## src/rtl/mod_type_sched.sv

```systemverilog
// Glitch-free scheduler for the ISO14443-A modulation-type select shared by ARM and relay engine.
// Optional build macro MOD_SCHED_TIMEOUT_EN adds a safe-point timeout and the sticky switch_err flag.
module mod_type_sched #(
    parameter int unsigned GUARD_CYCLES   = 16,
    parameter int unsigned HOLD_CYCLES    = 64,
    parameter int unsigned TIMEOUT_CYCLES = 4096
) (
    input  logic       ck_1356meg,
    input  logic       reset,
    input  logic       arm_req,
    input  logic [2:0] arm_mod_type,
    output logic       arm_ack,
    input  logic       relay_req,
    input  logic [2:0] relay_mod_type,
    output logic       relay_ack,
    input  logic       relay_active,
    input  logic       mod_idle,
    output logic [2:0] mod_type,
    output logic       owner,
    output logic       busy,
    output logic       switch_err
);
    localparam int unsigned CW = 16;

    typedef enum logic [2:0] {IDLE, WAIT_SAFE, GUARD, APPLY, HOLD} state_t;

    state_t        state, state_d;
    logic [CW-1:0] cnt, cnt_d;
    logic [2:0]    lat_type, lat_type_d, mod_type_d;
    logic          owner_d, same_pend, same_pend_d;
    logic          arm_ack_d, relay_ack_d, busy_d;
    logic          arm_el, relay_el, pick_relay;
    logic [2:0]    pick_type;
    logic          grant_c, drop_c, timeout_hit;

    function automatic logic [CW-1:0] sat_inc(input logic [CW-1:0] x);
        return (x == '1) ? x : x + CW'(1);
    endfunction

    function automatic logic reached(input logic [CW-1:0] x, input int unsigned lim);
        return (32'(x) + 32'd1) >= lim;
    endfunction

    // Requests are masked while an ack is outstanding so a held req is not regranted.
    assign arm_el     = arm_req && !arm_ack && !relay_ack && !same_pend;
    assign relay_el   = relay_req && relay_active && !arm_ack && !relay_ack && !same_pend;
    assign pick_relay = relay_el;
    assign pick_type  = pick_relay ? relay_mod_type : arm_mod_type;

    always_comb begin
        state_d     = state;
        cnt_d       = cnt;
        lat_type_d  = lat_type;
        mod_type_d  = mod_type;
        owner_d     = owner;
        same_pend_d = 1'b0;
        arm_ack_d   = 1'b0;
        relay_ack_d = 1'b0;
        grant_c     = 1'b0;
        drop_c      = 1'b0;
        case (state)
            IDLE: begin
                if (same_pend) begin
                    arm_ack_d   = !owner;
                    relay_ack_d = owner;
                end else if (arm_el || relay_el) begin
                    grant_c    = 1'b1;
                    owner_d    = pick_relay;
                    lat_type_d = pick_type;
                    // A request for the mode already driven completes without guard or hold.
                    if (pick_type == mod_type) same_pend_d = 1'b1;
                    else                       state_d     = WAIT_SAFE;
                end
            end
            WAIT_SAFE: begin
                if (timeout_hit) begin
                    drop_c = 1'b1;
                end else if (mod_idle) begin
                    cnt_d   = '0;
                    state_d = GUARD;
                end
            end
            GUARD: begin
                if (timeout_hit) begin
                    drop_c = 1'b1;
                end else if (!mod_idle) begin
                    cnt_d   = '0;
                    state_d = WAIT_SAFE;
                end else begin
                    cnt_d = sat_inc(cnt);
                    if (reached(cnt, GUARD_CYCLES)) state_d = APPLY;
                end
            end
            APPLY: begin
                mod_type_d  = lat_type;
                arm_ack_d   = !owner;
                relay_ack_d = owner;
                cnt_d       = '0;
                state_d     = HOLD;
            end
            HOLD: begin
                cnt_d = sat_inc(cnt);
                if (reached(cnt, HOLD_CYCLES)) begin
                    cnt_d   = '0;
                    state_d = IDLE;
                end
            end
            default: state_d = IDLE;
        endcase
        // Timed-out request: ack without switching, straight back to IDLE.
        if (drop_c) begin
            arm_ack_d   = !owner;
            relay_ack_d = owner;
            cnt_d       = '0;
            state_d     = IDLE;
        end
        busy_d = (state_d != IDLE);
    end

    always_ff @(posedge ck_1356meg or posedge reset) begin
        if (reset) begin
            state     <= IDLE;
            cnt       <= '0;
            lat_type  <= '0;
            mod_type  <= '0;
            owner     <= 1'b0;
            same_pend <= 1'b0;
            arm_ack   <= 1'b0;
            relay_ack <= 1'b0;
            busy      <= 1'b0;
        end else begin
            state     <= state_d;
            cnt       <= cnt_d;
            lat_type  <= lat_type_d;
            mod_type  <= mod_type_d;
            owner     <= owner_d;
            same_pend <= same_pend_d;
            arm_ack   <= arm_ack_d;
            relay_ack <= relay_ack_d;
            busy      <= busy_d;
        end
    end

`ifdef MOD_SCHED_TIMEOUT_EN
    logic [CW-1:0] tmo, tmo_d;

    // Timeout runs from the grant through WAIT_SAFE and GUARD.
    always_comb begin
        tmo_d = tmo;
        if (grant_c)                                tmo_d = '0;
        else if (state == WAIT_SAFE || state == GUARD) tmo_d = sat_inc(tmo);
    end

    assign timeout_hit = reached(tmo, TIMEOUT_CYCLES);

    always_ff @(posedge ck_1356meg or posedge reset) begin
        if (reset) begin
            tmo        <= '0;
            switch_err <= 1'b0;
        end else begin
            tmo        <= tmo_d;
            switch_err <= switch_err | drop_c;
        end
    end
`else
    assign timeout_hit = (TIMEOUT_CYCLES == 32'd0) && 1'b0;
    assign switch_err  = 1'b0;
`endif

endmodule

```

## config.mk

```make
export PLATFORM = ihp-sg13g2
export DESIGN_NAME = mod_type_sched
export DESIGN_NICKNAME = d
export VERILOG_FILES = /design/src/rtl/mod_type_sched.sv
export SDC_FILE = /design/constraint.sdc
export NUM_CORES = 1
export LEC_CHECK = 0
export BUFFER_PORTS_ARGS = -buffer_cell sg13g2_buf_2
export CELL_PAD_IN_SITES_DETAIL_PLACEMENT = 2
export CELL_PAD_IN_SITES_GLOBAL_PLACEMENT = 2
export CORE_UTILIZATION = 42
export CTS_CLUSTER_DIAMETER = 100
export DETAILED_ROUTE_END_ITERATION = 12
export GPL_TIMING_DRIVEN = 0
export PLACE_DENSITY_LB_ADDON = 0.1
export SYNTH_ARGS = -nofsm -noshare
export SYNTH_HDL_FRONTEND = slang
export SYNTH_SLANG_ARGS = --single-unit
```

## constraint.sdc

```tcl
create_clock -name ck_1356meg -period 3.3 [get_ports ck_1356meg]
set_clock_uncertainty 0.2 [all_clocks]
set_input_delay 0.66 -clock ck_1356meg [delete_from_list [all_inputs] [get_ports ck_1356meg]]
set_output_delay 0.66 -clock ck_1356meg [all_outputs]
set_load 0.03 [all_outputs]
```

==> results of run 1 <==
-- state kept, by name, summed over array words and instances, names as in the netlist --
name	flops
arm_ack	1
busy	1
cnt	16
lat_type	3
mod_type	3
owner	1
relay_ack	1
same_pend	1
state	3
-- critical path, cell delays in order (launching register included) --
cell and delay (ps):
sg13g2_dfrbpq_1 200, sg13g2_buf_8 80, sg13g2_buf_1 160, sg13g2_and4_1 220, sg13g2_buf_8 90, sg13g2_nand4_1 160, sg13g2_a221oi_1 270, sg13g2_a21o_1 190
sg13g2_buf_8 80, sg13g2_buf_1 180, sg13g2_a21oi_2 100, sg13g2_o21ai_1 100
-- cell type report --
class	count	area [um2]
Clock buffer	9	131
Inverter	24	131
Buffer	11	143
Sequential cell	30	1470
Clock inverter	2	10.9
Tie cell	1	7.26
Fill cell	534	3990
Timing Repair Buffer	30	250
Multi-Input combinational cell	164	1670
-- cell usage in the layout, fill, tap and decap left out, types with 2 or more instances in the layout --
| cell type | instances |
|---|---|
| sg13g2_xnor2_1 | 2 |
| sg13g2_nor3_1 | 5 |
| sg13g2_buf_1 | 18 |
| sg13g2_nand2b_1 | 4 |
| sg13g2_inv_1 | 26 |
| sg13g2_nand2_1 | 21 |
| sg13g2_and4_1 | 5 |
| sg13g2_and3_1 | 2 |
| sg13g2_or2_1 | 3 |
| sg13g2_a21oi_2 | 3 |
| sg13g2_nand3_1 | 9 |
| sg13g2_buf_2 | 18 |
| sg13g2_mux2_1 | 6 |
| sg13g2_a21oi_1 | 10 |
| sg13g2_a221oi_1 | 2 |
| sg13g2_a22oi_1 | 11 |
| sg13g2_nor2b_1 | 2 |
| sg13g2_nor4_1 | 2 |
| sg13g2_o21ai_1 | 32 |
| sg13g2_nand4_1 | 10 |
| sg13g2_buf_8 | 3 |
| sg13g2_dfrbpq_1 | 30 |
| sg13g2_and2_1 | 7 |
| sg13g2_buf_4 | 11 |
| sg13g2_nor2_1 | 11 |
| sg13g2_a21o_1 | 10 |
| sg13g2_or3_1 | 2 |
-- kinds of logic after synthesis --
kind of cell	count (synthesis)	share of synthesized area
AO/OA/AOI/OAI	68	0.204
XOR/XNOR	2	0.00848
buffers and inverters	35	0.0800
flip-flops	30	0.429
multiplexers	6	0.0318
other	1	0.00212
AND/OR/NAND/NOR	88	0.244
-- power breakdown --
part           total, uW  switching [uW]  internal (uW)
registers            668            51.4            616
logic                465             270            195
clock network        193            91.3            101
-- metrics by stage --
stage | setup slack [ps] | cells | util
after floorplan | 1640 | 230 | -
after global placement | 1400 | 248 | 0.460
after detailed placement | 1130 | 260 | 0.471
after CTS | 1110 | 271 | 0.489
after global routing | 971 | 271 | 0.489
final | 1150 | 271 | 0.489
-- final timing paths --
kind / from / endpoint / slack [ps]
max: cnt[0] / cnt[5] / 1150
min: owner / arm_ack / 90
max reg2reg: cnt[0] / cnt[5] / 1150
min reg2reg: owner / arm_ack / 90
max in group asynchronous: reset / arm_ack / 1980
min in group asynchronous: reset / state[0] / 800
-- routing by layer --
layer	part of all wire	up-vias
Metal1	-	920
Metal2	0.56	820
Metal3	0.43	12
Metal4	0.012	0
Metal5	0	-
==> impl_metrics.toml, run 1 <==
[clocking]
ctsLongestPathBuffers = 2
tritoncts = "built"
cts.repair_timing.setup_buffer_count = 0
numCtsBuffers = 9
root_buffer = "sg13g2_buf_4"
cts-htree-levels = 3
worst_skew_pair.late_latency_ps = 220
hold_buffers = 0
clock_sinks = 30
clk_pin_slew_ps = 40
post_cts_resize_count = 0

[power]
ir_worst_vdd_mv = 3.16
power_leakage_uw = 0.256
p_per_area_nw_per_um2 = 347
power.total_uw = 1330

[floorplan]
die-width_um = 125
floorplan.io_pins = 20
nWellTaps = 0
die_h_um = 125
placeableCoreArea_um2 = 7800
placement_rows = 23
floorplan.initialDensity = 0.439
dieArea_um2 = 15700

[timing]
layout_min_cycle_time_ps = 2150
timing_hold_violations_final = 0
fanout_violations = 0
final.setup.tns_ps = 0
final.period_utilization = 0.652
slew_violations = 0
slew_headroom = 0.885
finalHoldWorstSlack_ps = 93.3
unrepaired_setup_endpoints_after_global_routing = "no"
setup_violations = 0
timing.fmax_mhz = 465
worst_slew_pin_slew_ps = 289

[worst_setup_path]
criticalPathCategory = "flop to flop"
cp-start-kind = "flop"
reg2reg_depth = 11
cp.arrival_ps = 2040
cp.required_ps = 3190
setup.worst_path.end_class = "flop"
critical_path.max_fanout = 8

[job]
cap_viol_max_count = 0

[detailed_routing]
initialDrtViolationCount = 73
num_vias = 1752
vias_per_cell = 6.46
drc = 0
wl_metal3_mm = 3.15
finalWirelength_mm = 7.26
dr_wl_metal4_um = 85
detail_route.first_pass.iterations = 4
detail-route-antenna-nets = 0
route.detailed.wl_per_inst_um = 26.8
metal2_length_mm = 4.03

[logic_synthesis]
synth_ff_type = "sg13g2_dfrbpq_1"
synth_fp_nets = 242
synthesized_flop_and_latch_total = 30
mappedNetlistArea_um2 = 3430
synthMostInstantiatedCell = "sg13g2_o21ai_1"
synth.cells.most_frequent = "sg13g2_o21ai_1 (32), sg13g2_dfrbpq_1 (30), sg13g2_inv_1 (24)"
synth_cells = 230
syn_area_per_cell_um2 = 14.9
seq_area_frac_synth = 0.429
synth_area_leaders = "sg13g2_dfrbpq_1 (43%), sg13g2_o21ai_1 (8.5%), sg13g2_nand2_1 (4.4%)"
synthDominantAreaCellType = "sg13g2_dfrbpq_1"
ys_warn_count = 1
synth_top_area_share = 0.429
synthDistinctLibCells = 32

[grt]
antenna_found_initial = 0
grt.metal2_usage = 0.180
grt.total_usage = 0.0684
grt_pass1_vias = 1876
grt_busiest_layer = "Metal2"
remaining_overflow_grt = 0
use_metal3 = 0.104
grt_max_degree = 9
use_metal4 = 0
wire_length_of_the_first_global_routing_pass_mm = 11.9

[layout]
num-nets-final = 283
area_delta_synth_final_pct = 11.4
layout-drive-gt1-share = 0.144
n_antenna_cell = 0
postLayoutCellArea_um2 = 3820

[placement]
placedInstanceArea_um2 = 3680
place.detailed.hpwl_mm = 5.53
placement.io_buffers = 18
place.gp.congestion = 0.448

[worst_hold_path]
min-delay-path-class = "flop to flop"
worstHoldPathCells = 1

[status]
status = "complete, no violations"
(Power assumes the default switching activity.)
==> run 2: changes to the inputs <==
--- a/config.mk
+++ b/config.mk
@@ -8,7 +8,7 @@
 export BUFFER_PORTS_ARGS = -buffer_cell sg13g2_buf_2
 export CELL_PAD_IN_SITES_DETAIL_PLACEMENT = 2
 export CELL_PAD_IN_SITES_GLOBAL_PLACEMENT = 2
-export CORE_UTILIZATION = 42
+export CORE_UTILIZATION = 35
 export CTS_CLUSTER_DIAMETER = 100
 export DETAILED_ROUTE_END_ITERATION = 12
 export GPL_TIMING_DRIVEN = 0
==> constraint.sdc (replaced) <==
create_clock -name ck_1356meg -period 1.81 [get_ports ck_1356meg]
set_clock_uncertainty 0.2 [all_clocks]
set_input_delay 0.362 -clock ck_1356meg [delete_from_list [all_inputs] [get_ports ck_1356meg]]
set_output_delay 0.362 -clock ck_1356meg [all_outputs]
set_load 0.03 [all_outputs]
==> run 2 against run 1 <==
  * Maximum frequency rose by 27%
  * Utilization shrank 6.6 points
  * Sequential share of layout area shrank 0.95 points
  * Via count up 2.8%
  * Worst setup slack got worse by 1000 ps
  * Flip-flop and latch count did not move
  * Critical path type unchanged
  * Largest cell class unchanged
  * First-iteration DRC count is 36% lower
==> impl_metrics.toml, run 2 (synthesis gave the netlist of run 1 again) <==
[status]
status = "complete, no violations"

[grt]
antenna_found_initial = 0
grt.total_usage = 0.0618
grt_max_degree = 9
remaining_overflow_grt = 0
grt_pass1_vias = 1921
wire_length_of_the_first_global_routing_pass_mm = 12.4

[clocking]
root_buffer = "sg13g2_buf_4"
numCtsBuffers = 9
ctsLongestPathBuffers = 2
worst_skew_pair.late_latency_ps = 220
clk_pin_slew_ps = 40
cts-htree-levels = 3
clock_sinks = 30
tritoncts = "built"

[detailed_routing]
detail_route.first_pass.iterations = 4
route.detailed.wl_per_inst_um = 26.6
vias_per_cell = 6.46
detail-route-antenna-nets = 0
metal2_length_mm = 4.29
num_vias = 1801
finalWirelength_mm = 7.43
dr_wl_metal4_um = 34
initialDrtViolationCount = 47
drc = 0
highest_routed_layer = "Metal4"
wl_metal3_mm = 3.10

[worst_setup_path]
setup.worst_path.end_class = "flop"
cp.required_ps = 1700
cp.arrival_ps = 1580
criticalPathCategory = "flop to flop"
critical_path.max_fanout = 8
cp-start-kind = "flop"

[layout]
area_delta_synth_final_pct = 14.8
max_flop_register = "cnt"
layout-drive-gt1-share = 0.168
mostFrequentLayoutCell = "sg13g2_o21ai_1"
num-nets-final = 291
largest_register_ffs = 16
layout.cells.most_common_list = "sg13g2_o21ai_1 (32), sg13g2_inv_1 (26), sg13g2_dfrbpq_1 (26), sg13g2_buf_1 (24), sg13g2_nand2_1 (20)"
n_antenna_cell = 0
final_cell_count_no_fill = 279

[power]
power.total_uw = 2500
p_per_area_nw_per_um2 = 636
power_leakage_uw = 0.347
ir_worst_vdd_mv = 3.84

[timing]
final.period_utilization = 0.936
unrepaired_setup_endpoints_after_global_routing = "yes"
slew_headroom = 0.872
finalHoldWorstSlack_ps = 94.6
worst_slew_pin_slew_ps = 320
timing_hold_violations_final = 0
slew_violations = 0
setup_violations = 0
fanout_violations = 0
timing.fmax_mhz = 590
layout_min_cycle_time_ps = 1690

[placement]
post-place-cells = 260
placement.io_buffers = 18
place.detailed.hpwl_mm = 5.72
place.gp.congestion = 0.438

[floorplan]
floorplan.io_pins = 20
die_h_um = 134
nWellTaps = 0
die-width_um = 134
dieArea_um2 = 17900
placeableCoreArea_um2 = 9300
placement_rows = 25
floorplan.initialDensity = 0.368

[job]
cap_viol_max_count = 0

[worst_hold_path]
min-delay-path-class = "flop to flop"
-- run 2: changes by cell type in the layout (fill, tap and decap cells not counted) --
| cell | previous run | this run |
|---|---|---|
| sg13g2_nand2_2 | 0 | 1 |
| sg13g2_buf_16 | 0 | 1 |
| sg13g2_buf_1 | 18 | 24 |
| sg13g2_dfrbpq_2 | 0 | 4 |
| sg13g2_nor3_1 | 5 | 4 |
| sg13g2_nor3_2 | 1 | 2 |
| sg13g2_buf_2 | 18 | 19 |
| sg13g2_nand2_1 | 21 | 20 |
| sg13g2_dfrbpq_1 | 30 | 26 |
-- run 2: critical path, cell delays in order (launching register included) --
cell	delay [ps]
sg13g2_dfrbpq_2	200
sg13g2_buf_8	80
sg13g2_and4_1	170
sg13g2_buf_8	80
sg13g2_nand4_1	150
sg13g2_a221oi_1	220
sg13g2_a21o_1	170
sg13g2_buf_8	80
sg13g2_buf_16	70
sg13g2_a21oi_2	50
sg13g2_o21ai_1	100
-- run 2: metal layers --
metal | up-vias | track usage
Metal5 | - | 0
Metal4 | 0 | 0
Metal3 | 12 | 0.0915
Metal2 | 846 | 0.164
Metal1 | 943 | -
-- run 2: through the flow --
stage | area [um2] | setup TNS, ps | setup WS, ps | util
floorplan | 3430 | 0 | 267 | -
global placement | 3590 | 0 | 0.229 | 0.386
detailed placement | 3680 | -1800 | -348 | 0.395
CTS | 3850 | 0 | 3.08 | 0.414
global route | 3930 | -37.3 | -21.6 | 0.423
finish | 3930 | 0 | 116 | 0.423
-- run 2: power by group --
part           switching (uW)  internal (uW)  total [uW]
sequential               88.6           1130        1220
clock                     167            185         353
combinational             520            411         931
-- run 2: what timing repair did --
action,4_1_cts,5_1_grt
gates resized for setup,5,9
hold buffers,0,0
setup buffers,1,8
pin swaps,3,5
endpoints found under the setup margin,9,14
endpoints found under the hold margin,0,0
-- run 2: path summary, 6_finish.rpt --
path,end,from,slack [ps],cells after the start
max,cnt[5],cnt[0],120,10
min,arm_ack,owner,90,1
max reg2reg,cnt[5],cnt[0],120,10
min reg2reg,arm_ack,owner,90,1
max in group asynchronous,cnt[9],reset,840,4
min in group asynchronous,mod_type[1],reset,490,4
-- run 2: area by class of cell --
class,count,area (um2)
clock inverters,2,10.9
flip-flops and latches,30,1480
inverters,24,131
clock buffers,9,131
repair buffers,39,372
plain buffers,10,120
tie cells,1,7.26
fillers,633,5370
multi-input cells,164,1690
==> run 3: changes to the inputs <==
--- a/config.mk
+++ b/config.mk
@@ -8,6 +8,7 @@
 export BUFFER_PORTS_ARGS = -buffer_cell sg13g2_buf_2
 export CELL_PAD_IN_SITES_DETAIL_PLACEMENT = 2
 export CELL_PAD_IN_SITES_GLOBAL_PLACEMENT = 2
+export CORE_ASPECT_RATIO = 2
 export CORE_UTILIZATION = 35
 export CTS_CLUSTER_DIAMETER = 100
 export DETAILED_ROUTE_END_ITERATION = 12
==> run 3 against run 2 <==
  * Register-to-register slack got worse by 30 ps
  * Worst setup slack lost 27 ps
  * Global-route usage increased by 0.23 points
  * Wire length is 9.0% higher
  * Die area rose by 2.3%
  * Non-clock buffer count fell by 1
  * Critical path depth unchanged
  * Worst hold slack better by 1.5 ps
  * Maximum frequency decreased by 1.6%
  * Critical endpoint is now cnt[3]
  * Largest power group unchanged
==> impl_metrics.toml, run 3 (synthesis gave the netlist of run 1 again) <==
[layout]
n_antenna_cell = 0
num-nets-final = 290
fill_cells = 670
max_flop_register = "cnt"
mostFrequentLayoutCell = "sg13g2_o21ai_1"
layout.cells.most_common_list = "sg13g2_o21ai_1 (32), sg13g2_inv_1 (26), sg13g2_dfrbpq_1 (26)"
area_delta_synth_final_pct = 15.3
largest_register_ffs = 16
layout-drive-gt1-share = 0.173
final_cell_count_no_fill = 278

[worst_setup_path]
crit_path_top_delay_cell = "sg13g2_a221oi_1"
setup.worst_path.end_class = "flop"
cpPeakStageDelay_ps = 240
worstSetupPathDepth = 10
critical_path_buffer_and_inverter_count = 4
worstPathCellList = "buf_16, and4_1, buf_8, nand4_1, a221oi_1, a21o_1, buf_8, buf_16, a21oi_2, o21ai_1"
cp-start-kind = "flop"
reg2reg_depth = 10
cp.arrival_ps = 1620
cp.required_ps = 1710
critical_path.max_fanout = 8
critPathTopFamily = "compound AO/OA/AOI/OAI gates"
criticalPathCategory = "flop to flop"

[worst_hold_path]
min-delay-path-class = "flop to flop"
worstHoldPathCells = 1

[grt]
remaining_overflow_grt = 0
grt_pass1_vias = 1822
antenna_found_initial = 0
wire_length_of_the_first_global_routing_pass_mm = 12.5
grt_max_degree = 9
grt.total_usage = 0.0641

[power]
power_leakage_uw = 0.351
ir_worst_vdd_mv = 4.63
p_per_area_nw_per_um2 = 637

[floorplan]
dieArea_um2 = 18400
placeableCoreArea_um2 = 9470
floorplan.initialDensity = 0.362
floorplan.io_pins = 20
die-width_um = 105
die_h_um = 175
placement_rows = 36
nWellTaps = 0

[clocking]
numCtsBuffers = 9
clock_sinks = 30
root_buffer = "sg13g2_buf_4"
hold_buffers = 0
tritoncts = "built"
ctsLongestPathBuffers = 2
cts-htree-levels = 3
clk_pin_slew_ps = 40
worst_skew_pair.late_latency_ps = 230

[detailed_routing]
num_vias = 1815
highest_routed_layer = "Metal4"
detail-route-antenna-nets = 0
vias_per_cell = 6.53
metal2_length_mm = 5.28
wl_metal3_mm = 2.67
dr_wl_metal4_um = 136
finalWirelength_mm = 8.09
drc = 0
initialDrtViolationCount = 83
route.detailed.wl_per_inst_um = 29.1
detail_route.first_pass.iterations = 4

[status]
status = "complete, no violations"

[placement]
placement.io_buffers = 18
post-place-cells = 259
place.gp.congestion = 0.438
place.detailed.hpwl_mm = 6.25
pre_cts_slack_ps = -359

[timing]
slew_violations = 0
layout_min_cycle_time_ps = 1720
worst_slew_pin_slew_ps = 347
final.period_utilization = 0.951
slew_headroom = 0.862
setup_violations = 0
timing_hold_violations_final = 0
setup_slack_ps = 88.7
fanout_violations = 0
timing.fmax_mhz = 581

[job]
cap_viol_max_count = 0
run 3: what timing repair did:
item,CTS,global route
setup buffers,2,7
gates resized for setup,7,8
pin swaps,3,6
setup endpoints to repair,11,13
run 3: area by class of cell:
| cell class | instances | area (um2) | share of cell area |
|---|---|---|---|
| sequential | 30 | 1480 | 0.374 |
| clock inverter | 2 | 10.9 | 0.00276 |
| buffer | 10 | 120 | 0.0303 |
| inverter | 24 | 131 | 0.0331 |
| tie | 1 | 7.26 | 0.00184 |
| clock buffer | 9 | 131 | 0.0331 |
| timing repair buffer | 38 | 390 | 0.0988 |
| multi-input combinational | 164 | 1680 | 0.426 |
run 3: power breakdown:
group | internal [uW] | switching, uW | total, uW
logic | 411 | 512 | 923
clock network | 185 | 185 | 370
registers | 1130 | 93.8 | 1220
total | 1720 | 791 | 2520
run 3: final timing paths:
path	to	start	slack (ps)
hold / removal	arm_ack	owner	100
min in group asynchronous	mod_type[1]	reset	180
setup reg to reg	cnt[3]	cnt[0]	90
hold reg to reg	arm_ack	owner	100
setup / recovery	cnt[3]	cnt[0]	90
max in group asynchronous	lat_type[2]	reset	640
run 3: routing by layer:
metal | track usage | vias to the layer above
Metal2 | 0.198 | 856
Metal4 | 0 | 0
Metal3 | 0.0726 | 30
Metal5 | 0 | -
Metal1 | - | 929
run 3: metrics by stage:
stage,power [uW],util,setup TNS [ps],hold WS (ps),instance area (um2)
global route,2670,0.417,-1.91,129,3950
finish,2520,0.417,0,96.1,3950
CTS,2500,0.407,0,104,3850
detailed placement,2090,0.387,-1850,90.2,3670
floorplan,1820,-,0,81.1,3430
global placement,2040,0.379,0,86.1,3590
